**config.mk**
```make
export PLATFORM = ihp-sg13g2
export DESIGN_NAME = bias_seq_ctrl_flat
export DESIGN_NICKNAME = d
export VERILOG_FILES = /design/src/rtl/bias_seq_ctrl_if.sv /design/src/rtl/bias_seq_ctrl.sv /design/src/flat_wrapper.sv
export SDC_FILE = /design/constraint.sdc
export NUM_CORES = 1
export LEC_CHECK = 0
export ABC_AREA = 1
export BUFFER_PORTS_ARGS = -buffer_cell sg13g2_buf_2
export CAP_MARGIN = 25
export CORE_AREA = 24 24 572 575
export CTS_CLUSTER_SIZE = 6
export DETAILED_ROUTE_END_ITERATION = 10
export DIE_AREA = 0 0 596 599
export HOLD_SLACK_MARGIN = 0.03
export PLACE_DENSITY = 0.46
export SYNTH_ARGS = -nofsm -noshare
export SYNTH_HDL_FRONTEND = slang
export SYNTH_SLANG_ARGS = --single-unit
```
**constraint.sdc**
```tcl
create_clock -name clk -period 8.7 [get_ports clk]
set_clock_uncertainty 0.1 [all_clocks]
set_input_delay 0.435 -clock clk [delete_from_list [all_inputs] [get_ports clk]]
set_output_delay 0.435 -clock clk [all_outputs]
set_load 0.01 [all_outputs]
```
**src/rtl/bias_seq_ctrl_if.sv**
```systemverilog
// ---- bias_seq_ctrl_if : accumulator-in / result-out stream bundle (rev 1.0) ----
`timescale 1ns/1ps
`default_nettype none

interface bias_seq_ctrl_if #(
  parameter int N_adder_tree = 16
) ();
  logic                        acc_valid;
  logic [N_adder_tree*18-1:0]  acc_data;
  logic                        acc_ready;
  logic                        out_valid;
  logic [N_adder_tree*18-1:0]  out_data;
  logic                        out_ready;

  modport master (
    output acc_valid, acc_data, out_ready,
    input  acc_ready, out_valid, out_data
  );

  modport slave (
    input  acc_valid, acc_data, out_ready,
    output acc_ready, out_valid, out_data
  );
endinterface

`default_nettype wire

```
**src/rtl/bias_seq_ctrl.sv**
```systemverilog
// ---- bias_seq_ctrl : per-group bias add, saturate and optional ReLU sequencer (rev 1.0) ----
`timescale 1ns/1ps
`default_nettype none

module bias_seq_ctrl #(
  parameter int N_adder_tree = 16,
  parameter int N_GROUPS     = 4,
  parameter int PIXELS       = 49,
  parameter int RELU         = 1,
  localparam int GW = (N_GROUPS > 1) ? $clog2(N_GROUPS) : 1,
  localparam int PW = (PIXELS > 1) ? $clog2(PIXELS) : 1
) (
  input  wire logic                                clk,
  input  wire logic                                rst,
  input  wire logic                                start,
  bias_seq_ctrl_if.slave                           bus,
  input  wire logic [N_GROUPS*N_adder_tree*18-1:0] bias_bank,
  output logic [GW-1:0]                            group_idx,
  output logic [PW-1:0]                            pixel_cnt,
  output logic                                     busy,
  output logic                                     done
);

  localparam int             LANE_BITS = N_adder_tree * 18;
  localparam logic [GW-1:0]  GRP_LAST  = GW'(N_GROUPS - 1);
  localparam logic [PW-1:0]  PIX_LAST  = PW'(PIXELS - 1);

  typedef enum logic [1:0] {
    IDLE  = 2'd0,
    RUN   = 2'd1,
    DRAIN = 2'd2,
    DONE  = 2'd3
  } state_t;

  state_t                 state;
  state_t                 state_nxt;
  logic                   accept;
  logic                   pix_wrap;
  logic                   last_beat;
  logic [LANE_BITS-1:0]   bias_vec;
  logic [LANE_BITS-1:0]   result;

  assign bus.acc_ready = (state == RUN) && (!bus.out_valid || bus.out_ready);
  assign accept        = bus.acc_valid && bus.acc_ready;
  assign pix_wrap      = (pixel_cnt == PIX_LAST);
  assign last_beat     = pix_wrap && (group_idx == GRP_LAST);
  assign busy          = (state == RUN) || (state == DRAIN);
  assign done          = (state == DONE);

  // Bias is taken from the group in force before this beat's counter update.
  assign bias_vec = bias_bank[int'(group_idx) * LANE_BITS +: LANE_BITS];

  for (genvar k = 0; k < N_adder_tree; k++) begin : g_lane
    logic [17:0] a;
    logic [17:0] b;
    logic [18:0] sum;
    logic [17:0] sat;

    assign a   = bus.acc_data[18*k +: 18];
    assign b   = bias_vec[18*k +: 18];
    assign sum = {a[17], a} + {b[17], b};

    always_comb begin
      sat = sum[17:0];
      if (sum[18] != sum[17]) begin
        sat = sum[18] ? 18'h20000 : 18'h1FFFF;
      end
      if ((RELU != 0) && sat[17]) begin
        sat = '0;
      end
    end

    assign result[18*k +: 18] = sat;
  end

  always_ff @(posedge clk) begin
    if (rst) begin
      state <= IDLE;
    end else begin
      state <= state_nxt;
    end
  end

  always_comb begin
    state_nxt = state;
    case (state)
      IDLE:    if (start) state_nxt = RUN;
      RUN:     if (accept && last_beat) state_nxt = DRAIN;
      DRAIN:   if (!bus.out_valid || bus.out_ready) state_nxt = DONE;
      DONE:    state_nxt = IDLE;
      default: state_nxt = IDLE;
    endcase
  end

  always_ff @(posedge clk) begin
    if (rst) begin
      group_idx <= '0;
      pixel_cnt <= '0;
    end else if ((state == IDLE) && start) begin
      group_idx <= '0;
      pixel_cnt <= '0;
    end else if (accept) begin
      if (pix_wrap) begin
        pixel_cnt <= '0;
        group_idx <= (group_idx == GRP_LAST) ? '0 : group_idx + 1'b1;
      end else begin
        pixel_cnt <= pixel_cnt + 1'b1;
      end
    end
  end

  // A new beat may replace a result in the same cycle it is handed off.
  always_ff @(posedge clk) begin
    if (rst) begin
      bus.out_valid <= 1'b0;
      bus.out_data  <= '0;
    end else if (accept) begin
      bus.out_valid <= 1'b1;
      bus.out_data  <= result;
    end else if (bus.out_ready) begin
      bus.out_valid <= 1'b0;
    end
  end

endmodule

`default_nettype wire

```
**src/flat_wrapper.sv**
```systemverilog
// flat-port wrapper written by rule: the top's interface ports become plain ports
module bias_seq_ctrl_flat 
#(
  parameter int N_adder_tree = 16,
  parameter int N_GROUPS     = 4,
  parameter int PIXELS       = 49,
  parameter int RELU         = 1,
  localparam int GW = (N_GROUPS > 1) ? $clog2(N_GROUPS) : 1,
  localparam int PW = (PIXELS > 1) ? $clog2(PIXELS) : 1
)
  (clk, rst, start, bias_bank, group_idx, pixel_cnt, busy, done, bus_acc_valid, bus_acc_data, bus_out_ready, bus_acc_ready, bus_out_valid, bus_out_data);
  bias_seq_ctrl_if #(.N_adder_tree(N_adder_tree)) bus_i ();
  input  wire logic clk;
  input  wire logic rst;
  input  wire logic start;
  input  wire logic [N_GROUPS*N_adder_tree*18-1:0] bias_bank;
  output logic [GW-1:0] group_idx;
  output logic [PW-1:0] pixel_cnt;
  output logic busy;
  output logic done;
  input wire logic [$bits(bus_i.acc_valid)-1:0] bus_acc_valid;
  input wire logic [$bits(bus_i.acc_data)-1:0] bus_acc_data;
  input wire logic [$bits(bus_i.out_ready)-1:0] bus_out_ready;
  output wire logic [$bits(bus_i.acc_ready)-1:0] bus_acc_ready;
  output wire logic [$bits(bus_i.out_valid)-1:0] bus_out_valid;
  output wire logic [$bits(bus_i.out_data)-1:0] bus_out_data;
  assign bus_i.acc_valid = bus_acc_valid;
  assign bus_i.acc_data = bus_acc_data;
  assign bus_i.out_ready = bus_out_ready;
  assign bus_acc_ready = bus_i.acc_ready;
  assign bus_out_valid = bus_i.out_valid;
  assign bus_out_data = bus_i.out_data;
  bias_seq_ctrl #(.N_adder_tree(N_adder_tree), .N_GROUPS(N_GROUPS), .PIXELS(PIXELS), .RELU(RELU)) u_core (.clk(clk), .rst(rst), .start(start), .bus(bus_i), .bias_bank(bias_bank), .group_idx(group_idx), .pixel_cnt(pixel_cnt), .busy(busy), .done(done));
endmodule
```
# Word level (Yosys, flattened, before mapping)
# Index checks and enable logic that the tools add are counted.
# word_totals
regBits	299
latchBits	0
ramBits	0
rom_bits	0
inputBits	1445
out_inout_bits	300
wordCells	118
mem_count	0
# op_classes
n_addsub	18
n_mul	1
div_mod_pow	0
order_cmp	0
eq_ne	24
shifts	1
n_mux	56
n_bitwise	0
n_reduce_logical	13
# op_table
cell	n
indexed part select 1152 x 12 -> 288 bit	1
2-to-1 mux 18 bit	32
adder 18 x 18 -> 19 bit	16
2-to-1 mux 17 bit	16
inequality test 1 bit	16
2-to-1 mux 2 bit	4
one-hot mux 2 bit (4 select lines)	1
adder 6 x 1 -> 6 bit, second input constant	1
== test 2 bit, second input constant	3
== test 6 bit, second input constant	1
multiplier 2 x 4 -> 6 bit, second input constant	1
2-to-1 mux 6 bit	1
inequality test 2 bit, second input constant	3
logical AND 1 bit	5
AND reduction 3 bit	1
adder 2 x 1 -> 2 bit, second input constant	1
== test 2 x 1 -> 1 bit, second input constant	1
zero test 2 bit	1
logical OR 1 bit	2
2-to-1 mux 1 bit	2
AND reduction 2 bit	1
nonzero test 2 bit	1
OR reduction 2 bit	1
zero test 1 bit	1

# Longest topological paths before layout
# Gate-level depths: netlist (run 1).
# depth
ltp_word	7
depth_mapped	35
depth_no_buf	31

# Worst setup path after synthesis (run 1)
# No wires, ideal clock.
# synth_path
kind	reg2reg
from	reg u_core.group_idx[0]
to	reg, netlist name u_core.bus.out_data[28]
setup_ps	121
t_arrival_ps	2642
required_ps	8479
path_slack_ps	5837
path_stages_with_launch	29
path_buffers	21
period_less_slack_ps	2863
path_cell_list	dfrbpq_1 -> buf_16 -> buf_16 -> buf_8 -> buf_16 -> buf_8 -> buf_16 -> buf_8 -> buf_8 -> buf_8 -> buf_8 -> buf_8 -> buf_4 -> buf_8 -> buf_8 -> buf_8 -> buf_4 -> buf_4 -> buf_8 -> o21ai_1 -> o21ai_1 -> xor2_1 -> nand3_1 -> buf_8 -> and2_2 -> buf_16 -> buf_16 -> nand2_1 -> a21oi_2
# synth_via
elab_chain_len	6
word_cells_on_any_way	7
classes_between	1 x add/sub; 1 x mul; 1 x eq/ne; 1 x shift; 3 x mux
# synth_lines
element	line	rtl
from (decl)	bias_seq_ctrl.sv:18	output logic [GW-1:0] group_idx,
from (signal assigned)	bias_seq_ctrl.sv:105	group_idx <= (group_idx == GRP_LAST) ? '0 : group_idx + 1'b1;
multiplier 2 x 4 -> 6 bit *	bias_seq_ctrl.sv:51	assign bias_vec = bias_bank[int'(group_idx) * LANE_BITS +: LANE_BITS];
indexed part select 1152 x 12 -> 288 bit *	bias_seq_ctrl.sv:51	
adder 18 x 18 -> 19 bit *	bias_seq_ctrl.sv:61	assign sum = {a[17], a} + {b[17], b};
2-to-1 mux 18 bit / inequality test 1 bit (equally long branches)	bias_seq_ctrl.sv:66, bias_seq_ctrl.sv:65	
2-to-1 mux 18 bit *	bias_seq_ctrl.sv:65	if (sum[18] != sum[17]) begin
2-to-1 mux 17 bit *	bias_seq_ctrl.sv:68	if ((RELU != 0) && sat[17]) begin
# Every way passes the cells marked *; elsewhere a longest branch is shown, timed or not.
# A chain may end at the register's enable or synchronous reset.

# Worst setup path in the final report (run 1)
# layout_path
from	reg u_core.group_idx[0]
to	reg, netlist name u_core.bus.out_data[21]
# layout_via
elab_chain_len	6
word_cells_on_any_way	7
classes_between	1 x add/sub; 1 x mul; 1 x eq/ne; 1 x shift; 3 x mux
# layout_lines
element	line
multiplier 2 x 4 -> 6 bit *	bias_seq_ctrl.sv:51
indexed part select 1152 x 12 -> 288 bit *	bias_seq_ctrl.sv:51
adder 18 x 18 -> 19 bit *	bias_seq_ctrl.sv:61
2-to-1 mux 18 bit / inequality test 1 bit (equally long branches)	bias_seq_ctrl.sv:66, bias_seq_ctrl.sv:65
2-to-1 mux 18 bit *	bias_seq_ctrl.sv:65
2-to-1 mux 17 bit *	bias_seq_ctrl.sv:68
# Marked as above.

==> reports/metrics.cfg, run 1 <==
[routing]
post_drt_wl_per_cell_um = 60.13
vias = 47075
drt_iter0_markers = 4523
viasPerCell = 6.407
drc = 0
ant_nets = 0
firstDrtPassIters = 5
wl_um = 441800

[setup_path]
reg2reg_to = u_core.bus.out_data[21]$_SDFFE_PP0P_
cp_common_cell = buf_1
cp_top_family = buffers and inverters
start_kind = register
path_class = reg2reg
timing.critical_path.cells = buf_1 > buf_1 > buf_1 > buf_1 > buf_1 > buf_1 > buf_1 > buf_1 > a21oi_1 > a221oi_1 > nor2_1 > nor2b_1 > nand3_1 > nand2_2 > nand3_1 > nand3_1 > and2_2 > buf_1 > buf_1 > nand2_1 > a21oi_1
worstSetupPathDepth = 21
crit_buf_inv = 10
cp_max_fo = 8
worstSetupStartpoint = u_core.group_idx[0]$_SDFFE_PP0P_
slowest_stage = a221oi_1
arrival_ns = 5.24
rrSetupSlack_ns = 3.54
endpoint = u_core.bus.out_data[21]$_SDFFE_PP0P_
crit_path_end_kind = register
rr_startpoint = u_core.group_idx[0]$_SDFFE_PP0P_
worst_r2r_path_depth = 21
max_stage_delay_ns = 0.90
critPathRequiredTime_ns = 8.78

[floorplan]
placementRows = 145
initial_utilization_pct = 20.47
core-area_mm2 = 0.3002
tap_cells = 0
chipWidth_um = 596
io_pins = 1745
die_h_um = 599
fp.dieArea_mm2 = 0.3570

[timing]
setup-violations-final = 0
finalMaxSlewViolations = 0
slew_headroom_pct = 48.04
rsz0062_at_grt = false
fin_ws_ns = 3.541
hold_violations = 0
worstMarginPinSlew_ns = 1.303
drv_fanout = 0
period_share_pct = 59.29
max_freq_ghz = 0.1939
finalCriticalPeriod_ns = 5.159
fin_setup_tns_ns = 0

[power]
clkPwrFrac_pct = 32.3
swShare_pct = 29.38
pwr-share-seq_pct = 40.3
p_int_uw = 3335
switchingPower_uw = 1393
ir_drop_uv = 3947
pwr_density_cell_mw_per_mm2 = 61.54
leakagePower_uw = 14.11
power_frac_comb_pct = 27.4

[yosys]
ys.flop_type = dfrbpq_1
netlist_instances = 5143
yosys_warnings = 1
yosysSeqAreaShare_pct = 22.56
syn-mean-instance-area_um2 = 11.95
yosysUniqueCellTypes = 34
yosys_register_bits = 283
synth_area_mm2 = 0.06144

[cells_and_area]
final_nets = 8759
mostFrequentLayoutCells = 1730 x buf_2, 1140 x nand2_1, 575 x a21oi_1
layout_commonest_cell = buf_2
drive_gt1_share_pct = 26.93
final_cell_count_no_fill = 7348
syn_to_final_growth_pct = 25.40

[clock_network]
clock_latency_ns = 0.33
path_clk_slew_ns = 0.02
ctsResizeCount = 0
cts_root_buffer = buf_16
cts_sinks = 283
cts_buffers = 57
cts_tree = built
post-cts-setup-buffers = 0
h-tree-depth = 3
hold_buffers = 0
clockBufferDepth = 3

[min_path]
min-delay-path-class = in2reg

[place]
place_inst = 7255
pre_cts_slack_ns = 3.629
dp_hpwl_um = 410000
gp_congestion = 0.6683
port_buffers = 1728

[grt]
grt_pass1_vias = 43355
metal3_usage_pct = 26.32
grt_use_metal4_pct = 0.5085
grt_busiest_layer = Metal2
antenna_found_initial = 212
grt_pass1_wl_um = 537100
grt.overflow.total = 0
grt_usage_pct = 15.24
use_metal2_pct = 34.77
grt_max_degree = 9

[run_status]
status = completed

[run]
cap_violations = 0

==> stage by stage <==
| stage | util [%] | total power, uW | area [um2] | hold slack [ns] |
|---|---|---|---|---|
| after global routing | 25.65 | 4903 | 76990 | 0.06061 |
| after CTS | 25.61 | 4713 | 76860 | 0.05671 |
| after detailed placement | 24.74 | 3210 | 74260 | 0.1960 |
| final | 25.67 | 4742 | 77050 | 0.1925 |
| after floorplan | - | 2669 | 63600 | 0.2014 |
| after global placement | 24.74 | 3204 | 74260 | 0.1926 |
==> cells by family (layout without fill, tap and decap cells) <==
logic type	after synthesis	count (layout)	synth area share [%]
AND/OR/NAND/NOR	2585	2585	34.07
AO/OA/AOI/OAI	1216	1216	20.00
buffers and inverters	809	2683	17.49
flip-flops	283	283	22.56
XOR/XNOR	248	248	5.859
other	2	333	0.02362
==> power groups by stage <==
stage	Clock, uW	Combinational [uW]	Sequential [uW]
after detailed placement	0	1280	1930
after CTS	1510	1290	1910
after floorplan	0	746	1920
after global placement	0	1280	1920
after global routing	1570	1410	1920
final	1530	1300	1910
==> registers in the layout, indices dropped and copies added (netlist names) <==
signal                cells
u_core.state              2
u_core.group_idx          2
u_core.bus.out_valid      1
u_core.pixel_cnt          6
u_core.bus.out_data     272
==> area by class of cell <==
cell class	instances	area, um2
Clock buffer	57	2586
Clock inverter	2	16.33
Fill cell	22088	223100
Tie cell	299	2170
Sequential cell	283	13860
Multi-Input combinational cell	4049	36820
Timing Repair Buffer	2157	18790
Antenna cell	34	185.1
Inverter	467	2613
==> per-layer routing <==
layer,vias to the layer above,wire length [um]
Metal5,-,4082
Metal2,22735,209600
Metal4,448,20410
Metal3,2613,207800
Metal1,21279,-
==> cells in the mapped netlist (107+ instances only) <==
cell type,instances,area (um2)
nor2_1,443,3215
a21oi_1,575,5216
inv_1,464,2526
dfrbpq_1,283,13860
nand3_1,454,4119
nor2b_1,147,1334
a221oi_1,191,2772
o21ai_1,362,3284
nand2_1,1140,8274
xnor2_1,152,2206
nand2b_1,179,1624
buf_8,107,2524
nand2_2,140,1524
==> worst min-delay path by stage <==
stage	from	to	slack [ns]	cells after the start
finish	rst	u_core.bus.out_data[230]$_SDFFE_PP0P_	0.19	2
global route	rst	u_core.bus.out_data[230]$_SDFFE_PP0P_	0.06	2
CTS	rst	u_core.bus.out_data[225]$_SDFFE_PP0P_	0.06	2
detailed placement	u_core.bus.out_data[7]$_SDFFE_PP0P_	u_core.bus.out_data[7]$_SDFFE_PP0P_	0.20	2
global placement	u_core.bus.out_data[258]$_SDFFE_PP0P_	u_core.bus.out_data[258]$_SDFFE_PP0P_	0.19	2
floorplan	u_core.bus.out_data[170]$_SDFFE_PP0P_	u_core.bus.out_data[170]$_SDFFE_PP0P_	0.20	2
(Power assumes the default switching activity.)
==> run 2: changes to the inputs <==
clock period = 5.3 ns   (was 8.7 ns; I/O delays follow)
==> reports/metrics.cfg, run 2 (synthesis results as in run 1) <==
[floorplan]
core-area_mm2 = 0.3002
initial_utilization_pct = 20.47
chipWidth_um = 596
tap_cells = 0
fp.dieArea_mm2 = 0.3570
io_pins = 1745
placementRows = 145
die_h_um = 599

[place]
port_buffers = 1728
pre_cts_slack_ns = 0.9076
dp_hpwl_um = 410200
gp_congestion = 0.6656
place_inst = 7265

[power]
leakagePower_uw = 14.10
finalPower_uw = 7760
ir_drop_uv = 14020
pwr_density_cell_mw_per_mm2 = 100.6

[run_status]
violations = max-fanout violations
status = complete, but fails checks

[setup_path]
critPathRequiredTime_ns = 5.39
worst_r2r_path_depth = 28
cp_max_fo = 8
reg2reg_to = u_core.bus.out_data[203]$_SDFFE_PP0P_
slowest_stage = a221oi_1
crit_path_end_kind = register
cp_common_cell = buf_1
path_class = reg2reg
rrSetupSlack_ns = 0.71
arrival_ns = 4.68
start_kind = register
rr_startpoint = u_core.group_idx[0]$_SDFFE_PP0P_
max_stage_delay_ns = 0.63

[min_path]
hold_start = bus_acc_data[0]
hold_end = u_core.bus.out_data[0]$_SDFFE_PP0P_
min_path_cells = 5
min-delay-path-class = in2reg

[clock_network]
ctsResizeCount = 0
cts_buffers = 57
cts_sinks = 283
cts_root_buffer = buf_16
clockBufferDepth = 3
post-cts-setup-buffers = 0
path_clk_slew_ns = 0.03
h-tree-depth = 3
clock_latency_ns = 0.33
cts_tree = built

[routing]
drc = 0
drt_iter0_markers = 4642
post_drt_wl_per_cell_um = 60.03
firstDrtPassIters = 5
wl_metal4_um = 22800
wl_metal3_um = 207600
wl_metal2_um = 206500
viasPerCell = 6.377
wl_um = 440900
ant_nets = 0
vias = 46833

[grt]
antenna_found_initial = 215
grt_pass1_vias = 43637
grt_pass1_wl_um = 536900
grt.overflow.total = 0
grt_usage_pct = 15.26
grt_max_degree = 9

[timing]
max_freq_ghz = 0.2179
hold_violations = 0
rsz0062_at_grt = false
fin_setup_tns_ns = 0
worstMarginPinSlew_ns = 1.302
finalCriticalPeriod_ns = 4.590
setup-violations-final = 0
fin_ws_ns = 0.7105
finalMaxSlewViolations = 0
slew_headroom_pct = 48.08
period_share_pct = 86.60
drv_fanout = 1

[cells_and_area]
final_cell_count_no_fill = 7344
largest_registers = u_core.bus.out_data: 272 flops, u_core.pixel_cnt: 6 flops
drive_gt1_share_pct = 27.14
final_nets = 8771
regMostFlops = u_core.bus.out_data
mostFrequentLayoutCells = 1747 x buf_2, 1140 x nand2_1, 575 x a21oi_1
layout_commonest_cell = buf_2
syn_to_final_growth_pct = 25.49
largest_register_ffs = 272

[run]
cap_violations = 0

## run 2: cell types whose count changed in the layout (fill, tap and decap cells not counted)
cell,previous run,this run
buf_2,1730,1747
antennanp,34,18
buf_1,427,419
dlygate4sd3_1,0,2
buf_4,0,1
## run 2: worst max-delay path by stage
stage                                     startpoint                               endpoint  slack [ns]  cells after the start
floorplan           u_core.group_idx[0]$_SDFFE_PP0P_   u_core.bus.out_data[28]$_SDFFE_PP0P_        2.44                     28
detailed placement  u_core.group_idx[0]$_SDFFE_PP0P_  u_core.bus.out_data[203]$_SDFFE_PP0P_        0.91                     28
CTS                 u_core.group_idx[0]$_SDFFE_PP0P_  u_core.bus.out_data[203]$_SDFFE_PP0P_        0.89                     28
global route        u_core.group_idx[0]$_SDFFE_PP0P_  u_core.bus.out_data[199]$_SDFFE_PP0P_        0.37                     28
finish              u_core.group_idx[0]$_SDFFE_PP0P_  u_core.bus.out_data[203]$_SDFFE_PP0P_        0.71                     28
global placement    u_core.group_idx[0]$_SDFFE_PP0P_  u_core.bus.out_data[201]$_SDFFE_PP0P_        0.91                     28
## run 2: metal layers
metal   track usage, %  part of all wire (%)  vias up
Metal1               -                     -    21265
Metal4          0.5725                   5.2      437
Metal3           26.29                    47     2498
Metal5          0.1113                  0.92        -
Metal2           34.75                    47    22633
## run 2: critical path: cells and delay by family, from the launching register on
family | cells | cell delay [ns]
buffers and inverters | 10 | 1.91
flip-flops | 1 | 0.25
AND/OR/NAND/NOR | 15 | 1.38
AO/OA/AOI/OAI | 3 | 0.79
## run 2: report_power, final
group	internal [uW]	switching, uW	total, uW
clock	1560	918	2500
sequential	3070	70.0	3140
combinational	838	1280	2120
total	5470	2270	7760
## run 2: repair_timing
| item | 4_1_cts | 5_1_grt |
|---|---|---|
| endpoints found under the setup margin | 0 | 0 |
| hold buffers | 2 | 0 |
| endpoints found under the hold margin | 2 | 0 |
## run 2: area by class of cell
| type | count | area (um2) |
|---|---|---|
| Tie cell | 299 | 2170 |
| Clock inverter | 2 | 16.33 |
| Timing Repair Buffer | 2169 | 18940 |
| Inverter | 467 | 2613 |
| Antenna cell | 18 | 97.98 |
| Multi-Input combinational cell | 4049 | 36820 |
| Clock buffer | 57 | 2586 |
| Sequential cell | 283 | 13860 |
| Fill cell | 22078 | 223100 |
## run 2: metrics by stage
stage                     util (%)  hold slack, ns  instance area [um2]
after floorplan                  -          0.2014                63600
after detailed placement     24.78          0.1973                74370
after CTS                    25.65         0.05925                77010
final                        25.69          0.1930                77100
after global placement       24.78          0.1943                74370
after global routing         25.67         0.06376                77070
==> run 3: changes to the inputs <==
BUFFER_PORTS_ARGS = -buffer_cell sg13g2_buf_4   (was -buffer_cell sg13g2_buf_2)
CELL_PAD_IN_SITES_DETAIL_PLACEMENT = 2   (was not set)
CELL_PAD_IN_SITES_GLOBAL_PLACEMENT = 2   (was not set)
CORE_AREA = 24 24 569 572   (was 24 24 572 575)
DIE_AREA = 0 0 593 596   (was 0 0 596 599)
PLACE_DENSITY = 0.7   (was 0.46)
==> reports/metrics.cfg, run 3 (synthesis results as in run 1) <==
[clock_network]
cts_buffers = 57
clockBufferDepth = 3
cts_sinks = 283
cts_tree = built
post-cts-setup-buffers = 0
clock_latency_ns = 0.32
h-tree-depth = 3
ctsResizeCount = 0
hold_buffers = 3
cts_root_buffer = buf_16
path_clk_slew_ns = 0.03

[timing]
max_freq_ghz = 0.2187
period_share_pct = 86.27
hold_violations = 0
rsz0062_at_grt = false
setup-violations-final = 0
fin_setup_tns_ns = 0
worstMarginPinSlew_ns = 1.072
finalMaxSlewViolations = 0
slew_headroom_pct = 57.26
finalCriticalPeriod_ns = 4.572
drv_fanout = 0

[min_path]
min-delay-path-class = in2reg
hold_start = bus_acc_data[72]

[routing]
drt_iter0_markers = 3861
wl_metal2_um = 218800
wl_metal4_um = 14930
vias = 45380
wl_um = 433600
post_drt_wl_per_cell_um = 59.00
drc = 0
firstDrtPassIters = 5
ant_nets = 0
wl_metal3_um = 198000
viasPerCell = 6.175

[setup_path]
worstSetupStartpoint = u_core.group_idx[1]$_SDFFE_PP0P_
path_class = reg2reg
cp_max_fo = 8
endpoint = u_core.bus.out_data[46]$_SDFFE_PP0P_
reg2reg_to = u_core.bus.out_data[46]$_SDFFE_PP0P_
cp_common_cell = buf_1
worstSetupPathDepth = 25
start_kind = register
arrival_ns = 4.67
rr_startpoint = u_core.group_idx[1]$_SDFFE_PP0P_
max_stage_delay_ns = 0.31
worst_r2r_path_depth = 25
critPathRequiredTime_ns = 5.39
crit_buf_inv = 11
crit_path_end_kind = register
rrSetupSlack_ns = 0.73
cp_top_family = buffers and inverters
slowest_stage = nand2_2

[floorplan]
placementRows = 144
chipWidth_um = 593
io_pins = 1745
die_h_um = 596
initial_utilization_pct = 20.72
fp.dieArea_mm2 = 0.3534
core-area_mm2 = 0.2965
tap_cells = 0

[cells_and_area]
drive_gt1_share_pct = 27.08
layout_commonest_cell = buf_4
final_util_pct = 29.20
n_fill_cell = 21890
syn_to_final_growth_pct = 40.92
final_nets = 8789
largest_registers = u_core.bus.out_data: 272 flops, u_core.pixel_cnt: 6 flops
mostFrequentLayoutCells = 1730 x buf_4, 1140 x nand2_1, 575 x a21oi_1
regMostFlops = u_core.bus.out_data
largest_register_ffs = 272

[grt]
grt_pass1_wl_um = 542000
grt.overflow.total = 0
grt_usage_pct = 15.24
antenna_found_initial = 24
grt_max_degree = 9
grt_pass1_vias = 46376

[power]
pwr_density_cell_mw_per_mm2 = 93.33
leakagePower_uw = 13.47
ir_drop_uv = 10020

[place]
port_buffers = 1728
dp_hpwl_um = 402600
gp_congestion = 0.7079

[run]
cap_violations = 0

[run_status]
status = completed

[run 3: per-layer routing]
| metal | vias up | global-route usage, % | share of wire [%] |
|---|---|---|---|
| Metal1 | 21295 | - | - |
| Metal3 | 1408 | 25.10 | 46 |
| Metal4 | 65 | 0.4011 | 3.4 |
| Metal5 | - | 0.1851 | 0.43 |
| Metal2 | 22612 | 36.31 | 50 |
[run 3: worst reg2reg max path: stages, from the launching register on]
cell and delay, ns:
dfrbpq_1 0.29, buf_1 0.29, nand2_2 0.32, inv_16 0.07, buf_2 0.12, buf_2 0.19
buf_4 0.18, buf_1 0.24, buf_1 0.27, buf_1 0.24, buf_1 0.22, a221oi_1 0.26
nor2_1 0.17, nor2_1 0.06, nand2_1 0.07, nand3_1 0.13, nand2_2 0.06, nand3_1 0.10
nand2_1 0.07, nand3_1 0.10, nand2_1 0.14, and2_1 0.17, buf_1 0.19, buf_1 0.21
nand2_1 0.09, a21oi_1 0.09
[run 3: final cells by class]
type                    instances  area, um2  share of cell area, %
tie cells                     299       2170                  2.506
multi-input cells            4049      36820                  42.53
diodes                          5      27.22                0.03143
clock buffers                  57       2586                  2.986
clock inverters                 2      16.33                0.01886
inverters                     467       2613                  3.017
flip-flops and latches        283      13860                  16.01
repair buffers               2187      28490                  32.90
[run 3: worst min-delay path by stage]
stage	cells after the start	to	slack, ns
3_3_place_gp	2	u_core.bus.out_data[113]$_SDFFE_PP0P_	0.20
2_1_floorplan	2	u_core.bus.out_data[170]$_SDFFE_PP0P_	0.20
4_1_cts	5	u_core.bus.out_data[72]$_SDFFE_PP0P_	0.07
5_1_grt	5	u_core.bus.out_data[72]$_SDFFE_PP0P_	0.1
6_report	5	u_core.bus.out_data[72]$_SDFFE_PP0P_	0.20
3_5_place_dp	2	u_core.bus.out_data[60]$_SDFFE_PP0P_	0.20
[run 3: through the flow]
step,setup slack [ns],hold slack (ns),power (uW),instances,cell area [um2]
floorplan,2.437,0.2014,4380,5440,63600
global placement,1.019,0.1974,5533,7282,83910
detailed placement,0.8306,0.2023,5583,7282,83910
CTS,0.8053,0.06744,8049,7344,86560
global route,0.3933,0.09920,8367,7344,86560
finish,0.7277,0.2007,8081,7349,86590
[run 3: report_power, final]
part	switching, uW	internal (uW)
Clock	916	1560
Sequential	80.2	3070
Combinational	1310	1120
Total	2310	5760
